File: src/rtl/pipeline_ctrl_if.sv
// Handshake bundle between the RV32IM pipeline and its hazard/sequencing controller.
// Latency: none (wires only). Backpressure: holds/flushes are the backpressure into the pipeline.
// master = pipeline/datapath side, slave = pipeline_ctrl.
`ifndef XLEN
`define XLEN 32
`endif

interface pipeline_ctrl_if;
    logic [4:0]       id_rs1_addr_i;
    logic             id_rs1_re_i;
    logic [4:0]       id_rs2_addr_i;
    logic             id_rs2_re_i;
    logic [4:0]       exe_rdaddr_i;
    logic             exe_rdwe_i;
    logic             exe_load_i;
    logic             exe_md_start_i;
    logic             md_done_i;
    logic             exe_jump_i;
    logic [`XLEN-1:0] exe_jump_addr_i;
    logic             mem_req_i;
    logic             mem_ready_i;
    logic             trap_req_i;
    logic [`XLEN-1:0] trap_addr_i;
    logic             trap_ack_o;
    logic             hold_pc_o;
    logic             hold_ifid_o;
    logic             hold_idexe_o;
    logic             hold_exemem_o;
    logic             flush_ifid_o;
    logic             flush_idexe_o;
    logic             flush_exemem_o;
    logic             flush_memwb_o;
    logic             redirect_o;
    logic [`XLEN-1:0] redirect_addr_o;
    logic             md_busy_o;
    logic             md_kill_o;

    modport master (
        output id_rs1_addr_i, id_rs1_re_i, id_rs2_addr_i, id_rs2_re_i,
               exe_rdaddr_i, exe_rdwe_i, exe_load_i, exe_md_start_i, md_done_i,
               exe_jump_i, exe_jump_addr_i, mem_req_i, mem_ready_i,
               trap_req_i, trap_addr_i,
        input  trap_ack_o, hold_pc_o, hold_ifid_o, hold_idexe_o, hold_exemem_o,
               flush_ifid_o, flush_idexe_o, flush_exemem_o, flush_memwb_o,
               redirect_o, redirect_addr_o, md_busy_o, md_kill_o
    );

    modport slave (
        input  id_rs1_addr_i, id_rs1_re_i, id_rs2_addr_i, id_rs2_re_i,
               exe_rdaddr_i, exe_rdwe_i, exe_load_i, exe_md_start_i, md_done_i,
               exe_jump_i, exe_jump_addr_i, mem_req_i, mem_ready_i,
               trap_req_i, trap_addr_i,
        output trap_ack_o, hold_pc_o, hold_ifid_o, hold_idexe_o, hold_exemem_o,
               flush_ifid_o, flush_idexe_o, flush_exemem_o, flush_memwb_o,
               redirect_o, redirect_addr_o, md_busy_o, md_kill_o
    );
endinterface

File: src/rtl/pipeline_ctrl.sv
// Hazard/sequencing controller (load-use, mul/div, bus wait, jump, trap); perf counters under PIPE_CTRL_PERF_EN.
// Latency: controls are combinational from state and inputs; state changes on the next clk.
// Backpressure: a bus wait freezes PC..EXE/MEM, mul/div freezes PC..ID/EXE; traps are not acked during a bus wait.
`ifndef XLEN
`define XLEN 32
`endif

module pipeline_ctrl #(
    parameter int FLUSH_CYCLES = 1,
    parameter int STALL_CNT_W  = 32
) (
    input  logic               clk,
    input  logic               rst,
    pipeline_ctrl_if.slave     ctrl
`ifdef PIPE_CTRL_PERF_EN
    ,
    output logic [STALL_CNT_W-1:0] stall_cycles_o,
    output logic [STALL_CNT_W-1:0] flush_cycles_o
`endif
);

    typedef enum logic [1:0] {RUN, MD_WAIT, MEM_WAIT, FLUSH} state_t;

    localparam logic [1:0] FLUSH_RELOAD = (FLUSH_CYCLES > 0) ? 2'(FLUSH_CYCLES - 1) : 2'd0;

    state_t           state, state_nxt;
    logic [1:0]       fcnt, fcnt_nxt;
    logic             lu, mem_stall;
    logic             do_trap, do_mem, do_md, do_jump, do_lu;
    logic             trap_ack, hold_pc, hold_ifid, hold_idexe, hold_exemem;
    logic             flush_ifid, flush_idexe, flush_exemem, flush_memwb;
    logic             redirect, md_busy, md_kill;
    logic [`XLEN-1:0] redirect_addr;

    assign lu = ctrl.exe_load_i & ctrl.exe_rdwe_i & (ctrl.exe_rdaddr_i != 5'd0) &
                ((ctrl.id_rs1_re_i & (ctrl.id_rs1_addr_i == ctrl.exe_rdaddr_i)) |
                 (ctrl.id_rs2_re_i & (ctrl.id_rs2_addr_i == ctrl.exe_rdaddr_i)));
    assign mem_stall = ctrl.mem_req_i & ~ctrl.mem_ready_i;

    always_ff @(posedge clk) begin
        if (rst) begin
            state <= RUN;
            fcnt  <= 2'd0;
        end else begin
            state <= state_nxt;
            fcnt  <= fcnt_nxt;
        end
    end

    always_comb begin
        state_nxt     = state;
        fcnt_nxt      = fcnt;
        do_trap       = 1'b0;
        do_mem        = 1'b0;
        do_md         = 1'b0;
        do_jump       = 1'b0;
        do_lu         = 1'b0;
        trap_ack      = 1'b0;
        hold_pc       = 1'b0;
        hold_ifid     = 1'b0;
        hold_idexe    = 1'b0;
        hold_exemem   = 1'b0;
        flush_ifid    = 1'b0;
        flush_idexe   = 1'b0;
        flush_exemem  = 1'b0;
        flush_memwb   = 1'b0;
        redirect      = 1'b0;
        md_busy       = 1'b0;
        md_kill       = 1'b0;
        redirect_addr = '0;

        // Pick one action per state first, then expand the action into controls.
        case (state)
            RUN: begin
                if (ctrl.trap_req_i)                                 do_trap = 1'b1;
                else if (mem_stall)                                  do_mem  = 1'b1;
                else if (ctrl.exe_md_start_i && !ctrl.md_done_i)     do_md   = 1'b1;
                else if (ctrl.exe_jump_i)                            do_jump = 1'b1;
                else if (lu)                                         do_lu   = 1'b1;
            end
            MEM_WAIT: begin
                if (!ctrl.mem_ready_i) do_mem = 1'b1;
                else                   state_nxt = RUN;
            end
            MD_WAIT: begin
                if (ctrl.trap_req_i) begin
                    do_trap = 1'b1;
                    md_kill = 1'b1;
                end else if (!ctrl.md_done_i) begin
                    do_md = 1'b1;
                end else begin
                    state_nxt = RUN;
                end
            end
            FLUSH: begin
                flush_ifid = 1'b1;
                if (ctrl.trap_req_i)  do_trap = 1'b1;
                else if (mem_stall)   do_mem  = 1'b1;
                else if (fcnt == 2'd0) state_nxt = RUN;
                else                  fcnt_nxt = fcnt - 2'd1;
            end
            default: state_nxt = RUN;
        endcase

        if (do_mem) begin
            {hold_pc, hold_ifid, hold_idexe, hold_exemem} = 4'hf;
            flush_memwb = 1'b1;
            if (state != FLUSH) state_nxt = MEM_WAIT;
        end
        if (do_md) begin
            {hold_pc, hold_ifid, hold_idexe} = 3'h7;
            flush_exemem = 1'b1;
            md_busy      = 1'b1;
            state_nxt    = MD_WAIT;
        end
        if (do_lu) begin
            hold_pc     = 1'b1;
            hold_ifid   = 1'b1;
            flush_idexe = 1'b1;
        end
        if (do_trap || do_jump) begin
            redirect      = 1'b1;
            redirect_addr = do_trap ? ctrl.trap_addr_i : ctrl.exe_jump_addr_i;
            flush_ifid    = 1'b1;
            flush_idexe   = 1'b1;
            if (FLUSH_CYCLES > 0) begin
                state_nxt = FLUSH;
                fcnt_nxt  = FLUSH_RELOAD;
            end else begin
                state_nxt = RUN;
            end
        end
        if (do_trap) begin
            trap_ack     = 1'b1;
            flush_exemem = 1'b1;
            flush_memwb  = 1'b1;
            md_kill      = md_kill | ctrl.exe_md_start_i;
        end
    end

    assign ctrl.trap_ack_o      = trap_ack     & ~rst;
    assign ctrl.hold_pc_o       = hold_pc      & ~rst;
    assign ctrl.hold_ifid_o     = hold_ifid    & ~rst;
    assign ctrl.hold_idexe_o    = hold_idexe   & ~rst;
    assign ctrl.hold_exemem_o   = hold_exemem  & ~rst;
    assign ctrl.flush_ifid_o    = flush_ifid   & ~rst;
    assign ctrl.flush_idexe_o   = flush_idexe  & ~rst;
    assign ctrl.flush_exemem_o  = flush_exemem & ~rst;
    assign ctrl.flush_memwb_o   = flush_memwb  & ~rst;
    assign ctrl.redirect_o      = redirect     & ~rst;
    assign ctrl.md_busy_o       = md_busy      & ~rst;
    assign ctrl.md_kill_o       = md_kill      & ~rst;
    assign ctrl.redirect_addr_o = rst ? '0 : redirect_addr;

`ifdef PIPE_CTRL_PERF_EN
    always_ff @(posedge clk) begin
        if (rst) begin
            stall_cycles_o <= '0;
            flush_cycles_o <= '0;
        end else begin
            if (ctrl.hold_pc_o)    stall_cycles_o <= stall_cycles_o + 1'b1;
            if (ctrl.flush_ifid_o) flush_cycles_o <= flush_cycles_o + 1'b1;
        end
    end
`endif

endmodule

File: src/flat_wrapper.sv
// flat-port wrapper written by rule: the top's interface ports become plain ports
module pipeline_ctrl_flat 
#(
    parameter int FLUSH_CYCLES = 1,
    parameter int STALL_CNT_W  = 32
)
  (clk, rst, ctrl_id_rs1_addr_i, ctrl_id_rs1_re_i, ctrl_id_rs2_addr_i, ctrl_id_rs2_re_i, ctrl_exe_rdaddr_i, ctrl_exe_rdwe_i, ctrl_exe_load_i, ctrl_exe_md_start_i, ctrl_md_done_i, ctrl_exe_jump_i, ctrl_exe_jump_addr_i, ctrl_mem_req_i, ctrl_mem_ready_i, ctrl_trap_req_i, ctrl_trap_addr_i, ctrl_trap_ack_o, ctrl_hold_pc_o, ctrl_hold_ifid_o, ctrl_hold_idexe_o, ctrl_hold_exemem_o, ctrl_flush_ifid_o, ctrl_flush_idexe_o, ctrl_flush_exemem_o, ctrl_flush_memwb_o, ctrl_redirect_o, ctrl_redirect_addr_o, ctrl_md_busy_o, ctrl_md_kill_o);
  pipeline_ctrl_if ctrl_i ();
  input  logic clk;
  input  logic rst;
  input wire logic [$bits(ctrl_i.id_rs1_addr_i)-1:0] ctrl_id_rs1_addr_i;
  input wire logic [$bits(ctrl_i.id_rs1_re_i)-1:0] ctrl_id_rs1_re_i;
  input wire logic [$bits(ctrl_i.id_rs2_addr_i)-1:0] ctrl_id_rs2_addr_i;
  input wire logic [$bits(ctrl_i.id_rs2_re_i)-1:0] ctrl_id_rs2_re_i;
  input wire logic [$bits(ctrl_i.exe_rdaddr_i)-1:0] ctrl_exe_rdaddr_i;
  input wire logic [$bits(ctrl_i.exe_rdwe_i)-1:0] ctrl_exe_rdwe_i;
  input wire logic [$bits(ctrl_i.exe_load_i)-1:0] ctrl_exe_load_i;
  input wire logic [$bits(ctrl_i.exe_md_start_i)-1:0] ctrl_exe_md_start_i;
  input wire logic [$bits(ctrl_i.md_done_i)-1:0] ctrl_md_done_i;
  input wire logic [$bits(ctrl_i.exe_jump_i)-1:0] ctrl_exe_jump_i;
  input wire logic [$bits(ctrl_i.exe_jump_addr_i)-1:0] ctrl_exe_jump_addr_i;
  input wire logic [$bits(ctrl_i.mem_req_i)-1:0] ctrl_mem_req_i;
  input wire logic [$bits(ctrl_i.mem_ready_i)-1:0] ctrl_mem_ready_i;
  input wire logic [$bits(ctrl_i.trap_req_i)-1:0] ctrl_trap_req_i;
  input wire logic [$bits(ctrl_i.trap_addr_i)-1:0] ctrl_trap_addr_i;
  output wire logic [$bits(ctrl_i.trap_ack_o)-1:0] ctrl_trap_ack_o;
  output wire logic [$bits(ctrl_i.hold_pc_o)-1:0] ctrl_hold_pc_o;
  output wire logic [$bits(ctrl_i.hold_ifid_o)-1:0] ctrl_hold_ifid_o;
  output wire logic [$bits(ctrl_i.hold_idexe_o)-1:0] ctrl_hold_idexe_o;
  output wire logic [$bits(ctrl_i.hold_exemem_o)-1:0] ctrl_hold_exemem_o;
  output wire logic [$bits(ctrl_i.flush_ifid_o)-1:0] ctrl_flush_ifid_o;
  output wire logic [$bits(ctrl_i.flush_idexe_o)-1:0] ctrl_flush_idexe_o;
  output wire logic [$bits(ctrl_i.flush_exemem_o)-1:0] ctrl_flush_exemem_o;
  output wire logic [$bits(ctrl_i.flush_memwb_o)-1:0] ctrl_flush_memwb_o;
  output wire logic [$bits(ctrl_i.redirect_o)-1:0] ctrl_redirect_o;
  output wire logic [$bits(ctrl_i.redirect_addr_o)-1:0] ctrl_redirect_addr_o;
  output wire logic [$bits(ctrl_i.md_busy_o)-1:0] ctrl_md_busy_o;
  output wire logic [$bits(ctrl_i.md_kill_o)-1:0] ctrl_md_kill_o;
  assign ctrl_i.id_rs1_addr_i = ctrl_id_rs1_addr_i;
  assign ctrl_i.id_rs1_re_i = ctrl_id_rs1_re_i;
  assign ctrl_i.id_rs2_addr_i = ctrl_id_rs2_addr_i;
  assign ctrl_i.id_rs2_re_i = ctrl_id_rs2_re_i;
  assign ctrl_i.exe_rdaddr_i = ctrl_exe_rdaddr_i;
  assign ctrl_i.exe_rdwe_i = ctrl_exe_rdwe_i;
  assign ctrl_i.exe_load_i = ctrl_exe_load_i;
  assign ctrl_i.exe_md_start_i = ctrl_exe_md_start_i;
  assign ctrl_i.md_done_i = ctrl_md_done_i;
  assign ctrl_i.exe_jump_i = ctrl_exe_jump_i;
  assign ctrl_i.exe_jump_addr_i = ctrl_exe_jump_addr_i;
  assign ctrl_i.mem_req_i = ctrl_mem_req_i;
  assign ctrl_i.mem_ready_i = ctrl_mem_ready_i;
  assign ctrl_i.trap_req_i = ctrl_trap_req_i;
  assign ctrl_i.trap_addr_i = ctrl_trap_addr_i;
  assign ctrl_trap_ack_o = ctrl_i.trap_ack_o;
  assign ctrl_hold_pc_o = ctrl_i.hold_pc_o;
  assign ctrl_hold_ifid_o = ctrl_i.hold_ifid_o;
  assign ctrl_hold_idexe_o = ctrl_i.hold_idexe_o;
  assign ctrl_hold_exemem_o = ctrl_i.hold_exemem_o;
  assign ctrl_flush_ifid_o = ctrl_i.flush_ifid_o;
  assign ctrl_flush_idexe_o = ctrl_i.flush_idexe_o;
  assign ctrl_flush_exemem_o = ctrl_i.flush_exemem_o;
  assign ctrl_flush_memwb_o = ctrl_i.flush_memwb_o;
  assign ctrl_redirect_o = ctrl_i.redirect_o;
  assign ctrl_redirect_addr_o = ctrl_i.redirect_addr_o;
  assign ctrl_md_busy_o = ctrl_i.md_busy_o;
  assign ctrl_md_kill_o = ctrl_i.md_kill_o;
  pipeline_ctrl #(.FLUSH_CYCLES(FLUSH_CYCLES), .STALL_CNT_W(STALL_CNT_W)) u_core (.clk(clk), .rst(rst), .ctrl(ctrl_i));
endmodule
File: config.mk
export PLATFORM = ihp-sg13g2
export DESIGN_NAME = pipeline_ctrl_flat
export DESIGN_NICKNAME = d
export VERILOG_FILES = /design/src/rtl/pipeline_ctrl_if.sv /design/src/rtl/pipeline_ctrl.sv /design/src/flat_wrapper.sv
export SDC_FILE = /design/constraint.sdc
export NUM_CORES = 1
export LEC_CHECK = 0
export BUFFER_PORTS_ARGS = -buffer_cell sg13g2_buf_2
export CORE_MARGIN = 30
export CORE_UTILIZATION = 39
export CTS_CLUSTER_DIAMETER = 150
export DETAILED_ROUTE_END_ITERATION = 12
export GPL_ROUTABILITY_DRIVEN = 1
export PLACE_DENSITY = 0.83
export SETUP_SLACK_MARGIN = 0.3
export SKIP_CTS_REPAIR_TIMING = 1
export SYNTH_ARGS = -nofsm -noshare
export SYNTH_HDL_FRONTEND = slang
export SYNTH_SLANG_ARGS = --single-unit
File: constraint.sdc
create_clock -name clk -period 1.3 [get_ports clk]
set_clock_uncertainty 0.05 [all_clocks]
set_input_delay 0.13 -clock clk [delete_from_list [all_inputs] [get_ports clk]]
set_output_delay 0.13 -clock clk [all_outputs]
set_load 0.05 [all_outputs]
======== After elaboration in Yosys (flattened, before gate mapping) ========
Cells that the tools add are included.
storage, ports and cells
  register bits after elaboration ......... 4
  bits of input ports ..................... 91
  output and inout port bits .............. 44
cells by class
  $add $sub $neg .......................... 1
  eq/ne operators ......................... 6
  mux-type cells .......................... 51
  bitwise logic cells ..................... 24
  reductions and logical operators ........ 10
operators by type and width
  kind                                                  number
  2-to-1 mux 32 bit                                     3
  2-to-1 mux 1 bit                                      35
  2-to-1 mux 2 bit                                      10
  bitwise AND 1 bit                                     17
  equality test 5 bit                                   2
  one-hot mux 2 bit (3 select lines)                    1
  inverter 1 bit                                        5
  nonzero test 5 bit                                    1
  equality test 2 bit (second input constant)           2
  zero test 2 bit                                       2
  one-hot mux 1 bit (2 select lines)                    2
  AND reduction 4 bit                                   1
  OR reduction 2 bit                                    2
  OR reduction 3 bit                                    1
  equality test 2 x 1 -> 1 bit (second input constant)  1
  inequality test 2 bit (second input constant)         1
  OR 1 bit                                              2
  subtractor 2 x 1 -> 2 bit (second input constant)     1
  logical AND 1 bit                                     1
  zero test 1 bit                                       1
  logical OR 1 bit                                      1

======== Logic depth before layout (Yosys ltp) ========
Gate-level depths: netlist of the first run.
  depth after elaboration ................. 13
  mapped depth ............................ 9
  depth with buffers taken out ............ 7

======== Worst setup path before layout of the first run ========
OpenSTA, ideal clock, no wires.
  path kind ............................... reg2out
  start ................................... register u_core.state[1]
  end ..................................... output port ctrl_hold_pc_o
  data arrival time ....................... 1,626 ps
  required time ........................... 1,120 ps
  slack ................................... -506 ps
  stages on the path, launching flop included .. 7
  path buffers ............................ 2
  cells stage by stage .................... dfrbpq_1 -> buf_8 -> nor4_1 -> nor2b_1 -> or2_1 -> nand2b_1 -> buf_1
on the way
  cells in the longest elaborated chain, start to end .. 7
  elaborated cells on any way between the ends .. 12
  classes of those cells .................. 3 x eq/ne; 6 x mux; 1 x bitwise; 2 x reduce/logical
ends and longest elaborated chain
  item                                                    RTL line             source
  start: declaration                                      pipeline_ctrl.sv:26  state_t state, state_nxt;
  start signal: assignment                                pipeline_ctrl.sv:45  state <= state_nxt;
  equality test 2 bit or zero test 2 bit (tied branches)  pipeline_ctrl.sv:73  case (state)
  OR reduction 2 bit (no source line)                     -
  one-hot mux 1 bit (2 select lines)                      pipeline_ctrl.sv:73
  2-to-1 mux 1 bit (2 in a row)                           -
  2-to-1 mux 1 bit (*)                                    -
  bitwise AND 1 bit (*)                                   -
  end: declaration                                        flat_wrapper.sv:27   output wire logic [$bits(ctrl_i.hold_pc_o)-1:0] ctrl_hold_pc_o;
Every way passes the cells marked *; elsewhere a longest branch is shown, timed or not.

======== Final worst setup path of the first run ========
  start ................................... register u_core.state[1]
  end ..................................... output port ctrl_redirect_addr_o[30]
on the way
  cells in the longest elaborated chain, start to end .. 6
  elaborated cells on any way between the ends .. 10
  classes of those cells .................. 2 x eq/ne; 5 x mux; 3 x reduce/logical
ends and longest elaborated chain
  item                                                        RTL line                                    source
  equality test 2 x 1 -> 1 bit, or another cell as far along  pipeline_ctrl.sv:73
  OR reduction 3 bit (no source line)                         -
  2-to-1 mux 1 bit                                            -
  2-to-1 mux 32 bit or logical OR 1 bit (tied branches)       pipeline_ctrl.sv:123, pipeline_ctrl.sv:121
  2-to-1 mux 32 bit (*)                                       pipeline_ctrl.sv:121                        if (do_trap || do_jump) begin
  2-to-1 mux 32 bit (*)                                       pipeline_ctrl.sv:153                        assign ctrl.redirect_addr_o = rst ? '0 : redirect_addr;
  end: declaration                                            flat_wrapper.sv:36                          output wire logic [$bits(ctrl_i.redirect_addr_o)-1:0] ctrl_redirect_addr_o;
Marked as above.

==> run summary, run 1 <==
power per cell area - 298 nW/um2
CTS buffer count - 3
fin crit share - 1.05
Worst Hold Class - input pin to flip-flop
Post-Syn Instances - 183
RSZ-0062 raised after global routing - true
final cell count without fillers - 338
# Max-Cap Violations - 0
Boundary Pins - 135
via-per-instance ratio - 5.49
Starting Density - 0.395
DRC - 0
CTS tree - built
crit end category - primary output
die width - 132 um
Slew Viols, Final - 0
worst slack, placed - 0.0491 ns
largest vdd supply drop - 7490 uV
# port buffers - 134
Worst path max stage delay - 0.20 ns
largest net degree at the start of global routing - 9
CP Buf/Inv Count - 5
Tot Pwr - 1.23 mW
crit-path max FO - 8
Post-Route WL - 11000 um
static leakage - 124 nW
vias after detailed routing - 1856
Final Hold Slack - 0.189 ns
Tapcell Cnt - 0
vias in the first global route - 1717
Critical Path RT - 1.12 ns
# clock sinks - 4
synth unique cells - 28
Die ar. - 17500 um2
Critical Path Start Type - flip-flop
layout cell share with drive strength beyond 1 - 0.615
routability cong. - 0.619
sequential element share of the synthesized area - 0.0960
Mean Syn Cell Area - 11.2 um2
crit path DAT - 1.18 ns
row cnt - 19
Root Driver - buf_4
post-route ant nets - 0
fmax - 736 MHz
dpl hpwl - 8450 um
max-fanout violation count - 0
ANT cells - 0
final net count - 430
Crit-path slowest cell - dfrbpq_2
synthesis-stage register bit count - 4
Clock Path Buffers - 2
crit path time final - 1.36 ns
Routed wire per std cell - 32.5 um
Worst slew margin - 0.927
H-Tree Level Count - 1
commonest non-fill, non-tap cell in the layout - buf_2
critical-path cell list - buf_1 -> a21oi_2 -> buf_8 -> buf_2 -> buf_2 -> nand2_1 -> a21oi_2 -> buf_8
core area - 5170 um2
total gr overflow - 0
Setup CP Type - flip-flop to primary output
ys flop type - dfrbpq_1
global-route wire length before repair - 12800 um
Synth Cell Area - 2040 um2
initial antenna violation count - 0
Finished Core Util - 0.798
DR pass1 iterations - 4
Clk pin slew, worst setup/hold paths - 0.03 ns
Worst-Skew Late Latency - 0.16 ns
Area Growth Syn to Fin - 102%
Final Hold Viols - 0
Worst Setup Slack, final - -0.0586 ns
outcome - finished with violations
Crit path max-delay family - buffers and inverters
final setup fails - 9
commonest cells after routing, fill and taps aside - 98 x buf_2, 68 x nand2_1, 47 x buf_8
failing checks - setup timing
Slew @ Worst Pin - 0.184 ns
number of DRC markers in iteration 0 - 105
DIE HEIGHT - 132 um
GRT Total Usage - 0.0692
Ys Warns - 1
dpl cells - 326
cells in the mapped netlist, types with 4 or more instances:
cell	count	area share
nor4_1	6	0.032
xor2_1	8	0.057
nor3_1	4	0.018
nor2_1	4	0.014
nor2b_1	7	0.031
or2_1	4	0.018
dfrbpq_1	4	0.096
a21oi_2	28	0.20
a21oi_1	9	0.040
buf_1	8	0.028
nand2_1	69	0.25
nand2b_1	5	0.022
worst reg2reg max path: cells and delay by family, from the launching register on:
family,cells,stage delay (ns)
AND/OR/NAND/NOR,3,0.37
flip-flops,1,0.21
buffers and inverters,2,0.17
AO/OA/AOI/OAI,1,0.11
layout make-up:
cell class	count	area [um2]
clock buffers	4	50.8
fillers	209	1040
inverters	4	29.0
multi-input cells	160	1630
flip-flops and latches	4	200
tie cells	4	29.0
repair buffers	162	2190
worst paths after layout:
path / cells past startpoint / to / startpoint / slack [ns]
worst max-delay path: 8 / ctrl_redirect_addr_o[30] / u_core.state[1] / -0.06
worst min-delay path: 4 / u_core.state[0] / ctrl_md_done_i / 0.19
worst max register to register: 6 / u_core.fcnt[0] / u_core.state[1] / 0.27
worst min register to register: 2 / u_core.fcnt[1] / u_core.fcnt[1] / 0.26
power breakdown:
part,switching (mW),internal [mW]
Clock,0.0404,0.0925
Combinational,0.481,0.425
Sequential,0.00880,0.183
per-stage QoR:
stage | cell area [um2] | TNS, ns
after global routing | 4130 | -1.12
after floorplan | 2150 | -0.241
after global placement | 3260 | 0
final | 4130 | -0.148
after CTS | 3320 | -2.26
after detailed placement | 3270 | 0
registers in the layout, indices dropped and copies added (netlist names):
name          count
u_core.state      2
u_core.fcnt       2
cell families after synthesis:
group,Yosys count,share of synthesized area
xor gates and xnor gates,10,0.0711
AOI/OAI and AO/OA,42,0.265
and+or+nand+nor,108,0.430
DFF,4,0.0960
other,1,0.00356
buffers and inverters,18,0.134
layer usage:
metal / routed length (um) / global-route usage / vias up
Metal3: 4790 / 0.117 / 83
Metal4: 624 / 0 / 0
Metal2: 5580 / 0.164 / 865
Metal5: 0 / 0 / -
Metal1: - / - / 908
(Power assumes the default switching activity.)
==> run 2, diff against run 1 <==
--- a/constraint.sdc
+++ b/constraint.sdc
@@ -4,2 +4,2 @@
 set_output_delay 0.13 -clock clk [all_outputs]
-set_load 0.05 [all_outputs]
+set_load 0.1 [all_outputs]
==> run 2 against run 1 <==
The flow still finishes with violations (setup timing). Cell area is 22% higher. Die area stayed put. Combinational power is 49% higher. Via count is 19% higher. Critical path type unchanged. Worst setup slack worse by 0.15 ns. Final cell count is 1.8% higher. Global-route usage is 1.9 points higher.
==> run summary, run 2 (same netlist as run 1, synthesis figures left out) <==
outcome - finished with violations
failing checks - setup timing
Slew @ Worst Pin - 0.236 ns (+0.0522 ns)
routability cong. - 0.622 (+0.52%)
fin crit share - 1.16 (+0.119)
# port buffers - 134 (unchanged)
core area - 5170 um2 (unchanged)
Slew Viols, Final - 0 (unchanged)
Critical Path RT - 1.12 ns (about the same)
# clock sinks - 4 (unchanged)
Worst Setup Slack, final - -0.213 ns (-0.154 ns)
Starting Density - 0.395 (unchanged)
crit path time final - 1.51 ns (+0.154 ns)
Worst Hold Class - input pin to flip-flop
GRT Metal4 Usage - 0.0128 (+0.0128)
max-fanout violation count - 0 (unchanged)
ANT cells - 0 (unchanged)
initial antenna violation count - 0 (unchanged)
Largest regs - u_core.fcnt (2), u_core.state (2)
Worst-Skew Late Latency - 0.16 ns (about the same)
Post-Route WL - 14500 um (+32%)
Metal3 GRT Util - 0.120 (+0.00262)
largest net degree at the start of global routing - 9 (unchanged)
via-per-instance ratio - 6.42 (+17%)
layout cell share with drive strength beyond 1 - 0.608 (-0.00783)
Critical Path Start Type - flip-flop
DR pass1 iterations - 4 (unchanged)
CTS tree - built
Switch Pwr - 0.817 mW (+54%)
crit-path max FO - 8 (unchanged)
commonest cells after routing, fill and taps aside - 101 x buf_2, 67 x nand2_1, 39 x buf_16
H-Tree Level Count - 1 (unchanged)
crit end category - primary output
multi-input combinational cell area - 1640 um2 (+0.22%)
placed inst area - 4530 um2 (+39%)
Reg area - 200 um2 (unchanged)
vias after detailed routing - 2207 (+19%)
DIE HEIGHT - 132 um (unchanged)
RSZ-0062 raised after global routing - true
Clk pwr share - 0.085 (-0.023)
CTS buffer count - 3 (unchanged)
die width - 132 um (unchanged)
row cnt - 19 (unchanged)
dpl hpwl - 10800 um (+28%)
Setup CP Type - flip-flop to primary output
Area Growth Syn to Fin - 147%
vias in the first global route - 1866 (+8.7%)
final net count - 436 (+1.4%)
Tapcell Cnt - 0 (unchanged)
global-route wire length before repair - 16100 um (+25%)
static leakage - 114 nW (-7.8%)
post-route cell area - 5030 um2 (+22%)
post-route ant nets - 0 (unchanged)
final setup fails - 41 (+32)
power per cell area - 336 nW/um2 (+13%)
Root Driver - buf_4
Logic pwr share - 0.801 (+0.065)
commonest non-fill, non-tap cell in the layout - buf_2
busiest layer in global routing - Metal2
DRC - 0 (unchanged)
Boundary Pins - 135 (unchanged)
largest vdd supply drop - 3030 uV (-60%)
# Max-Cap Violations - 0 (unchanged)
GRT Total Usage - 0.0878 (+0.0186)
Final Hold Viols - 0 (unchanged)
fmax - 661 MHz (-10%)
number of DRC markers in iteration 0 - 225 (+110%)
r2r setup slk - 0 ns (-0.27 ns)
Cell Int Power - 0.873 mW (+25%)
sequential power share - 0.114 (-0.042)
Clk pin slew, worst setup/hold paths - 0.04 ns (about the same)
crit path DAT - 1.33 ns (+0.15 ns)
FILL cells - 53 (-75%)
Switching Fraction - 0.483 (+0.0525)
grt Metal2 use - 0.233 (+0.0691)
total gr overflow - 0 (unchanged)
Routed wire per std cell - 42.2 um (+30%)
Clock Path Buffers - 2 (unchanged)
Die ar. - 17500 um2 (unchanged)
Worst slew margin - 0.906 (-0.0208)
worst slack, placed - -0.0445 ns (-0.0936 ns)
-- run 2: cell count changes in the layout (fill, tap and decap cells not counted) --
cell / previous run / this run
buf_2: 98 / 101
nand2_2: 2 / 3
nand2_1: 68 / 67
buf_16: 0 / 39
buf_4: 12 / 7
buf_8: 47 / 10
buf_1: 9 / 15
inv_8: 0 / 1
inv_4: 1 / 0
-- run 2: critical path: stages, from the launching register on --
cell,delay (ns)
dfrbpq_2,0.20
nor3_2,0.14
nand4_1,0.22
nand2_2,0.07
nand2b_2,0.10
buf_8,0.11
buf_8,0.09
a21oi_2,0.11
buf_16,0.12
-- run 2: through the flow --
step	hold WS, ns	instances	power [mW]	setup TNS (ns)	util
detailed placement	0.250	324	1.37	-0.192	0.877
CTS	0.117	328	1.51	-5.34	0.887
global route	0.126	344	1.73	-9.13	0.973
finish	0.130	344	1.69	-7.06	0.973
floorplan	0.221	186	0.864	-1.45	-
global placement	0.242	324	1.33	0	0.877
-- run 2: final timing paths --
kind | startpoint | endpoint | cells after the start
worst min-delay path | rst | u_core.fcnt[1] | 2
worst min register to register | u_core.fcnt[1] | u_core.fcnt[1] | 2
worst max register to register | u_core.state[1] | u_core.state[1] | 10
worst max-delay path | u_core.state[1] | ctrl_redirect_addr_o[12] | 8
-- run 2: area by class of cell --
class,instances,area share
Tie cell,4,0.00577
Timing Repair Buffer,168,0.612
Clock buffer,4,0.0101
Multi-Input combinational cell,160,0.325
Inverter,4,0.00721
Sequential cell,4,0.0397
-- run 2: power groups by stage --
stage | clock network (mW) | logic, mW | registers (mW)
floorplan | 0 | 0.675 | 0.188
global placement | 0 | 1.14 | 0.193
detailed placement | 0 | 1.18 | 0.195
CTS | 0.131 | 1.18 | 0.193
global route | 0.147 | 1.39 | 0.193
finish | 0.144 | 1.35 | 0.192
-- run 2: metal layers --
layer	part of all wire	vias up	routed length, um
Metal1	-	919	-
Metal2	0.53	1053	7620
Metal3	0.36	231	5240
Metal4	0.11	4	1630
Metal5	0.00083	-	12
==> run 3, diff against run 2 <==
BUFFER_PORTS_ARGS = not set   (was -buffer_cell sg13g2_buf_2)
CORE_AREA = 30 30 93 96   (was not set)
CORE_MARGIN = not set   (was 30)
CORE_UTILIZATION = not set   (was 39)
DIE_AREA = 0 0 123 126   (was not set)
DONT_BUFFER_PORTS = 1   (was not set)
PLACE_DENSITY = 0.67   (was 0.83)
==> run 3 against run 2 <==
The run still ends with setup timing unresolved. Register-to-register slack improved by 0.19 ns. Via count decreased by 30%. Cell area decreased by 33%. Power fell by 23%. Utilization is 13 points lower. Sequential share of layout area up 1.9 points. Critical path type unchanged. Largest power group unchanged.
==> run summary, run 3 (same netlist as run 1, synthesis figures left out) <==
outcome - finished with violations
failing checks - setup timing
Clock Path Buffers - 2 (unchanged)
CP Capture Point - ctrl_flush_ifid_o
Critical Path Start Type - flip-flop
setup_tns - -2.14 ns (+4.93 ns)
Min-Delay Path Depth - 1 (-1)
Root Driver - buf_2
routability cong. - 0.620 (-0.31%)
H-Tree Level Count - 1 (unchanged)
Critical Path RT - 1.12 ns (about the same)
ANT cells - 0 (unchanged)
Clk pwr share - 0.069 (-0.016)
Tapcell Cnt - 0 (unchanged)
# port buffers - 0 (-100%)
r2r setup slk - 0.19 ns (+0.19 ns)
row cnt - 17 (-2)
commonest non-fill, non-tap cell in the layout - nand2_1
DRC - 0 (unchanged)
final net count - 337 (-23%)
r2r worst-path depth - 8 (-2)
number of DRC markers in iteration 0 - 108 (-52%)
crit-path max FO - 8 (unchanged)
CTS tree - built
Switch Pwr - 0.687 mW (-16%)
Boundary Pins - 135 (unchanged)
via-per-instance ratio - 6.28 (-2.2%)
vias in the first global route - 1346 (-28%)
vias after detailed routing - 1538 (-30%)
Worst-Skew Late Latency - 0.15 ns (about the same)
DR pass1 iterations - 4 (unchanged)
Clk pin slew, worst setup/hold paths - 0.04 ns (about the same)
Area Growth Syn to Fin - 66.1%
largest net degree at the start of global routing - 11 (+2)
total gr overflow - 0 (unchanged)
Post-Route WL - 9990 um (-31%)
RSZ-0062 raised after global routing - true
Switching Fraction - 0.526 (+0.0429)
power per cell area - 385 nW/um2 (+15%)
CP Buf/Inv Count - 2 (-1)
die width - 123 um (-7.1%)
# clock sinks - 4 (unchanged)
Slew Viols, Final - 0 (unchanged)
Reg-to-Reg Start - u_core.state[0]
max-fanout violation count - 0 (unchanged)
Crit-path slowest cell - dfrbpq_2
CTS buffer count - 3 (unchanged)
Worst slew margin - 0.910 (+0.00401)
Logic pwr share - 0.784 (-0.017)
sequential power share - 0.147 (+0.033)
layout cell share with drive strength beyond 1 - 0.469 (-0.138)
Worst Hold Class - input pin to flip-flop
static leakage - 88.2 nW (-23%)
RR Endpoint - u_core.state[1]
Final Hold Viols - 0 (unchanged)
Slew @ Worst Pin - 0.226 ns (-0.0100 ns)
crit end category - primary output
initial antenna violation count - 0 (unchanged)
core area - 4010 um2 (-22%)
fin crit share - 1.09 (-0.0761)
commonest cells after routing, fill and taps aside - 67 x nand2_1, 48 x buf_8, 33 x a21oi_2
Starting Density - 0.509 (+0.114)
crit path DAT - 1.23 ns (-0.10 ns)
Die ar. - 15500 um2 (-12%)
GRT Total Usage - 0.0780 (-0.00986)
Largest regs - u_core.fcnt (2), u_core.state (2)
Worst path max stage delay - 0.20 ns (-0.02 ns)
dpl cells - 231 (-29%)
most frequent CP cell - buf_8
dpl hpwl - 8600 um (-21%)
WP depth - 7 (-1)
fmax - 707 MHz (+7.0%)
Routed wire per std cell - 40.8 um (-3.3%)
crit path time final - 1.41 ns (-0.0990 ns)
Worst Setup Slack, final - -0.114 ns (+0.0990 ns)
# Max-Cap Violations - 0 (unchanged)
critical-path cell list - nor3_2 -> nand4_1 -> nand2_2 -> nand2b_2 -> buf_8 -> o21ai_1 -> buf_8
DIE HEIGHT - 126 um (-4.8%)
largest vdd supply drop - 3800 uV (+25%)
post-route ant nets - 0 (unchanged)
Crit path max-delay family - simple AND/OR/NAND/NOR gates
final cell count without fillers - 245 (-29%)
Setup CP Type - flip-flop to primary output
Cell Int Power - 0.619 mW (-29%)
global-route wire length before repair - 12500 um (-22%)
final setup fails - 35 (-15%)
Setup crit start - u_core.state[0]
## run 3: cell count changes in the layout (fill, tap and decap cells not counted), moves of 6 or more
cell / before / now
buf_2: 101 / 6
buf_8: 10 / 48
buf_16: 39 / 3
buf_1: 15 / 9
## run 3: per-layer routing
metal | part of all wire | vias to the layer above | routed length (um) | GRT usage
Metal3 | 0.42 | 70 | 4150 | 0.114
Metal4 | 0.044 | 3 | 440 | 0.00299
Metal1 | - | 721 | - | -
Metal5 | 0.0010 | - | 10 | 0
Metal2 | 0.54 | 744 | 5400 | 0.208
## run 3: final cells by class
cell class,instances,area [um2]
Multi-Input combinational cell,160,1630
Clock buffer,4,34.5
Inverter,4,36.3
Sequential cell,4,200
Timing Repair Buffer,69,1460
Tie cell,4,29.0
Fill cell,155,619
## run 3: per-stage QoR
step | instance area, um2 | hold WS [ns] | worst slack [ns] | util | total power, mW
after floorplan | 2170 | 0.221 | -0.694 | - | 0.864
after global placement | 3090 | 0.154 | 0.0698 | 0.771 | 1.12
after detailed placement | 3090 | 0.152 | -0.00577 | 0.771 | 1.15
after CTS | 3130 | -0.00410 | -0.165 | 0.780 | 1.24
after global routing | 3390 | 0.000938 | -0.189 | 0.846 | 1.35
final | 3390 | 0.00238 | -0.114 | 0.846 | 1.31
## run 3: worst reg2reg max path, stage delays in order (launching register included)
cell      delay (ns)
dfrbpq_2        0.20
nor3_2          0.11
nand4_1         0.17
nand2_2         0.07
nand2b_2        0.14
buf_4           0.15
inv_8           0.03
nor2_2          0.03
nand2b_1        0.04
## run 3: power groups by stage
stage	combinational, mW	sequential, mW	clock, mW
2_1_floorplan	0.675	0.188	0
3_5_place_dp	0.954	0.192	0
4_1_cts	0.955	0.190	0.0920
3_3_place_gp	0.928	0.190	0
5_1_grt	1.06	0.192	0.100
6_report	1.02	0.192	0.0905
## run 3: worst min-delay path by stage
| stage | start | to | slack, ns |
|---|---|---|---|
| 3_3_place_gp | rst | u_core.fcnt[0] | 0.15 |
| 6_report | rst | u_core.fcnt[1] | 0.002 |
| 3_5_place_dp | rst | u_core.fcnt[0] | 0.15 |
| 2_1_floorplan | u_core.fcnt[1] | u_core.fcnt[1] | 0.22 |
| 4_1_cts | rst | u_core.fcnt[0] | -0.004 |
| 5_1_grt | rst | u_core.fcnt[1] | 0.0009 |
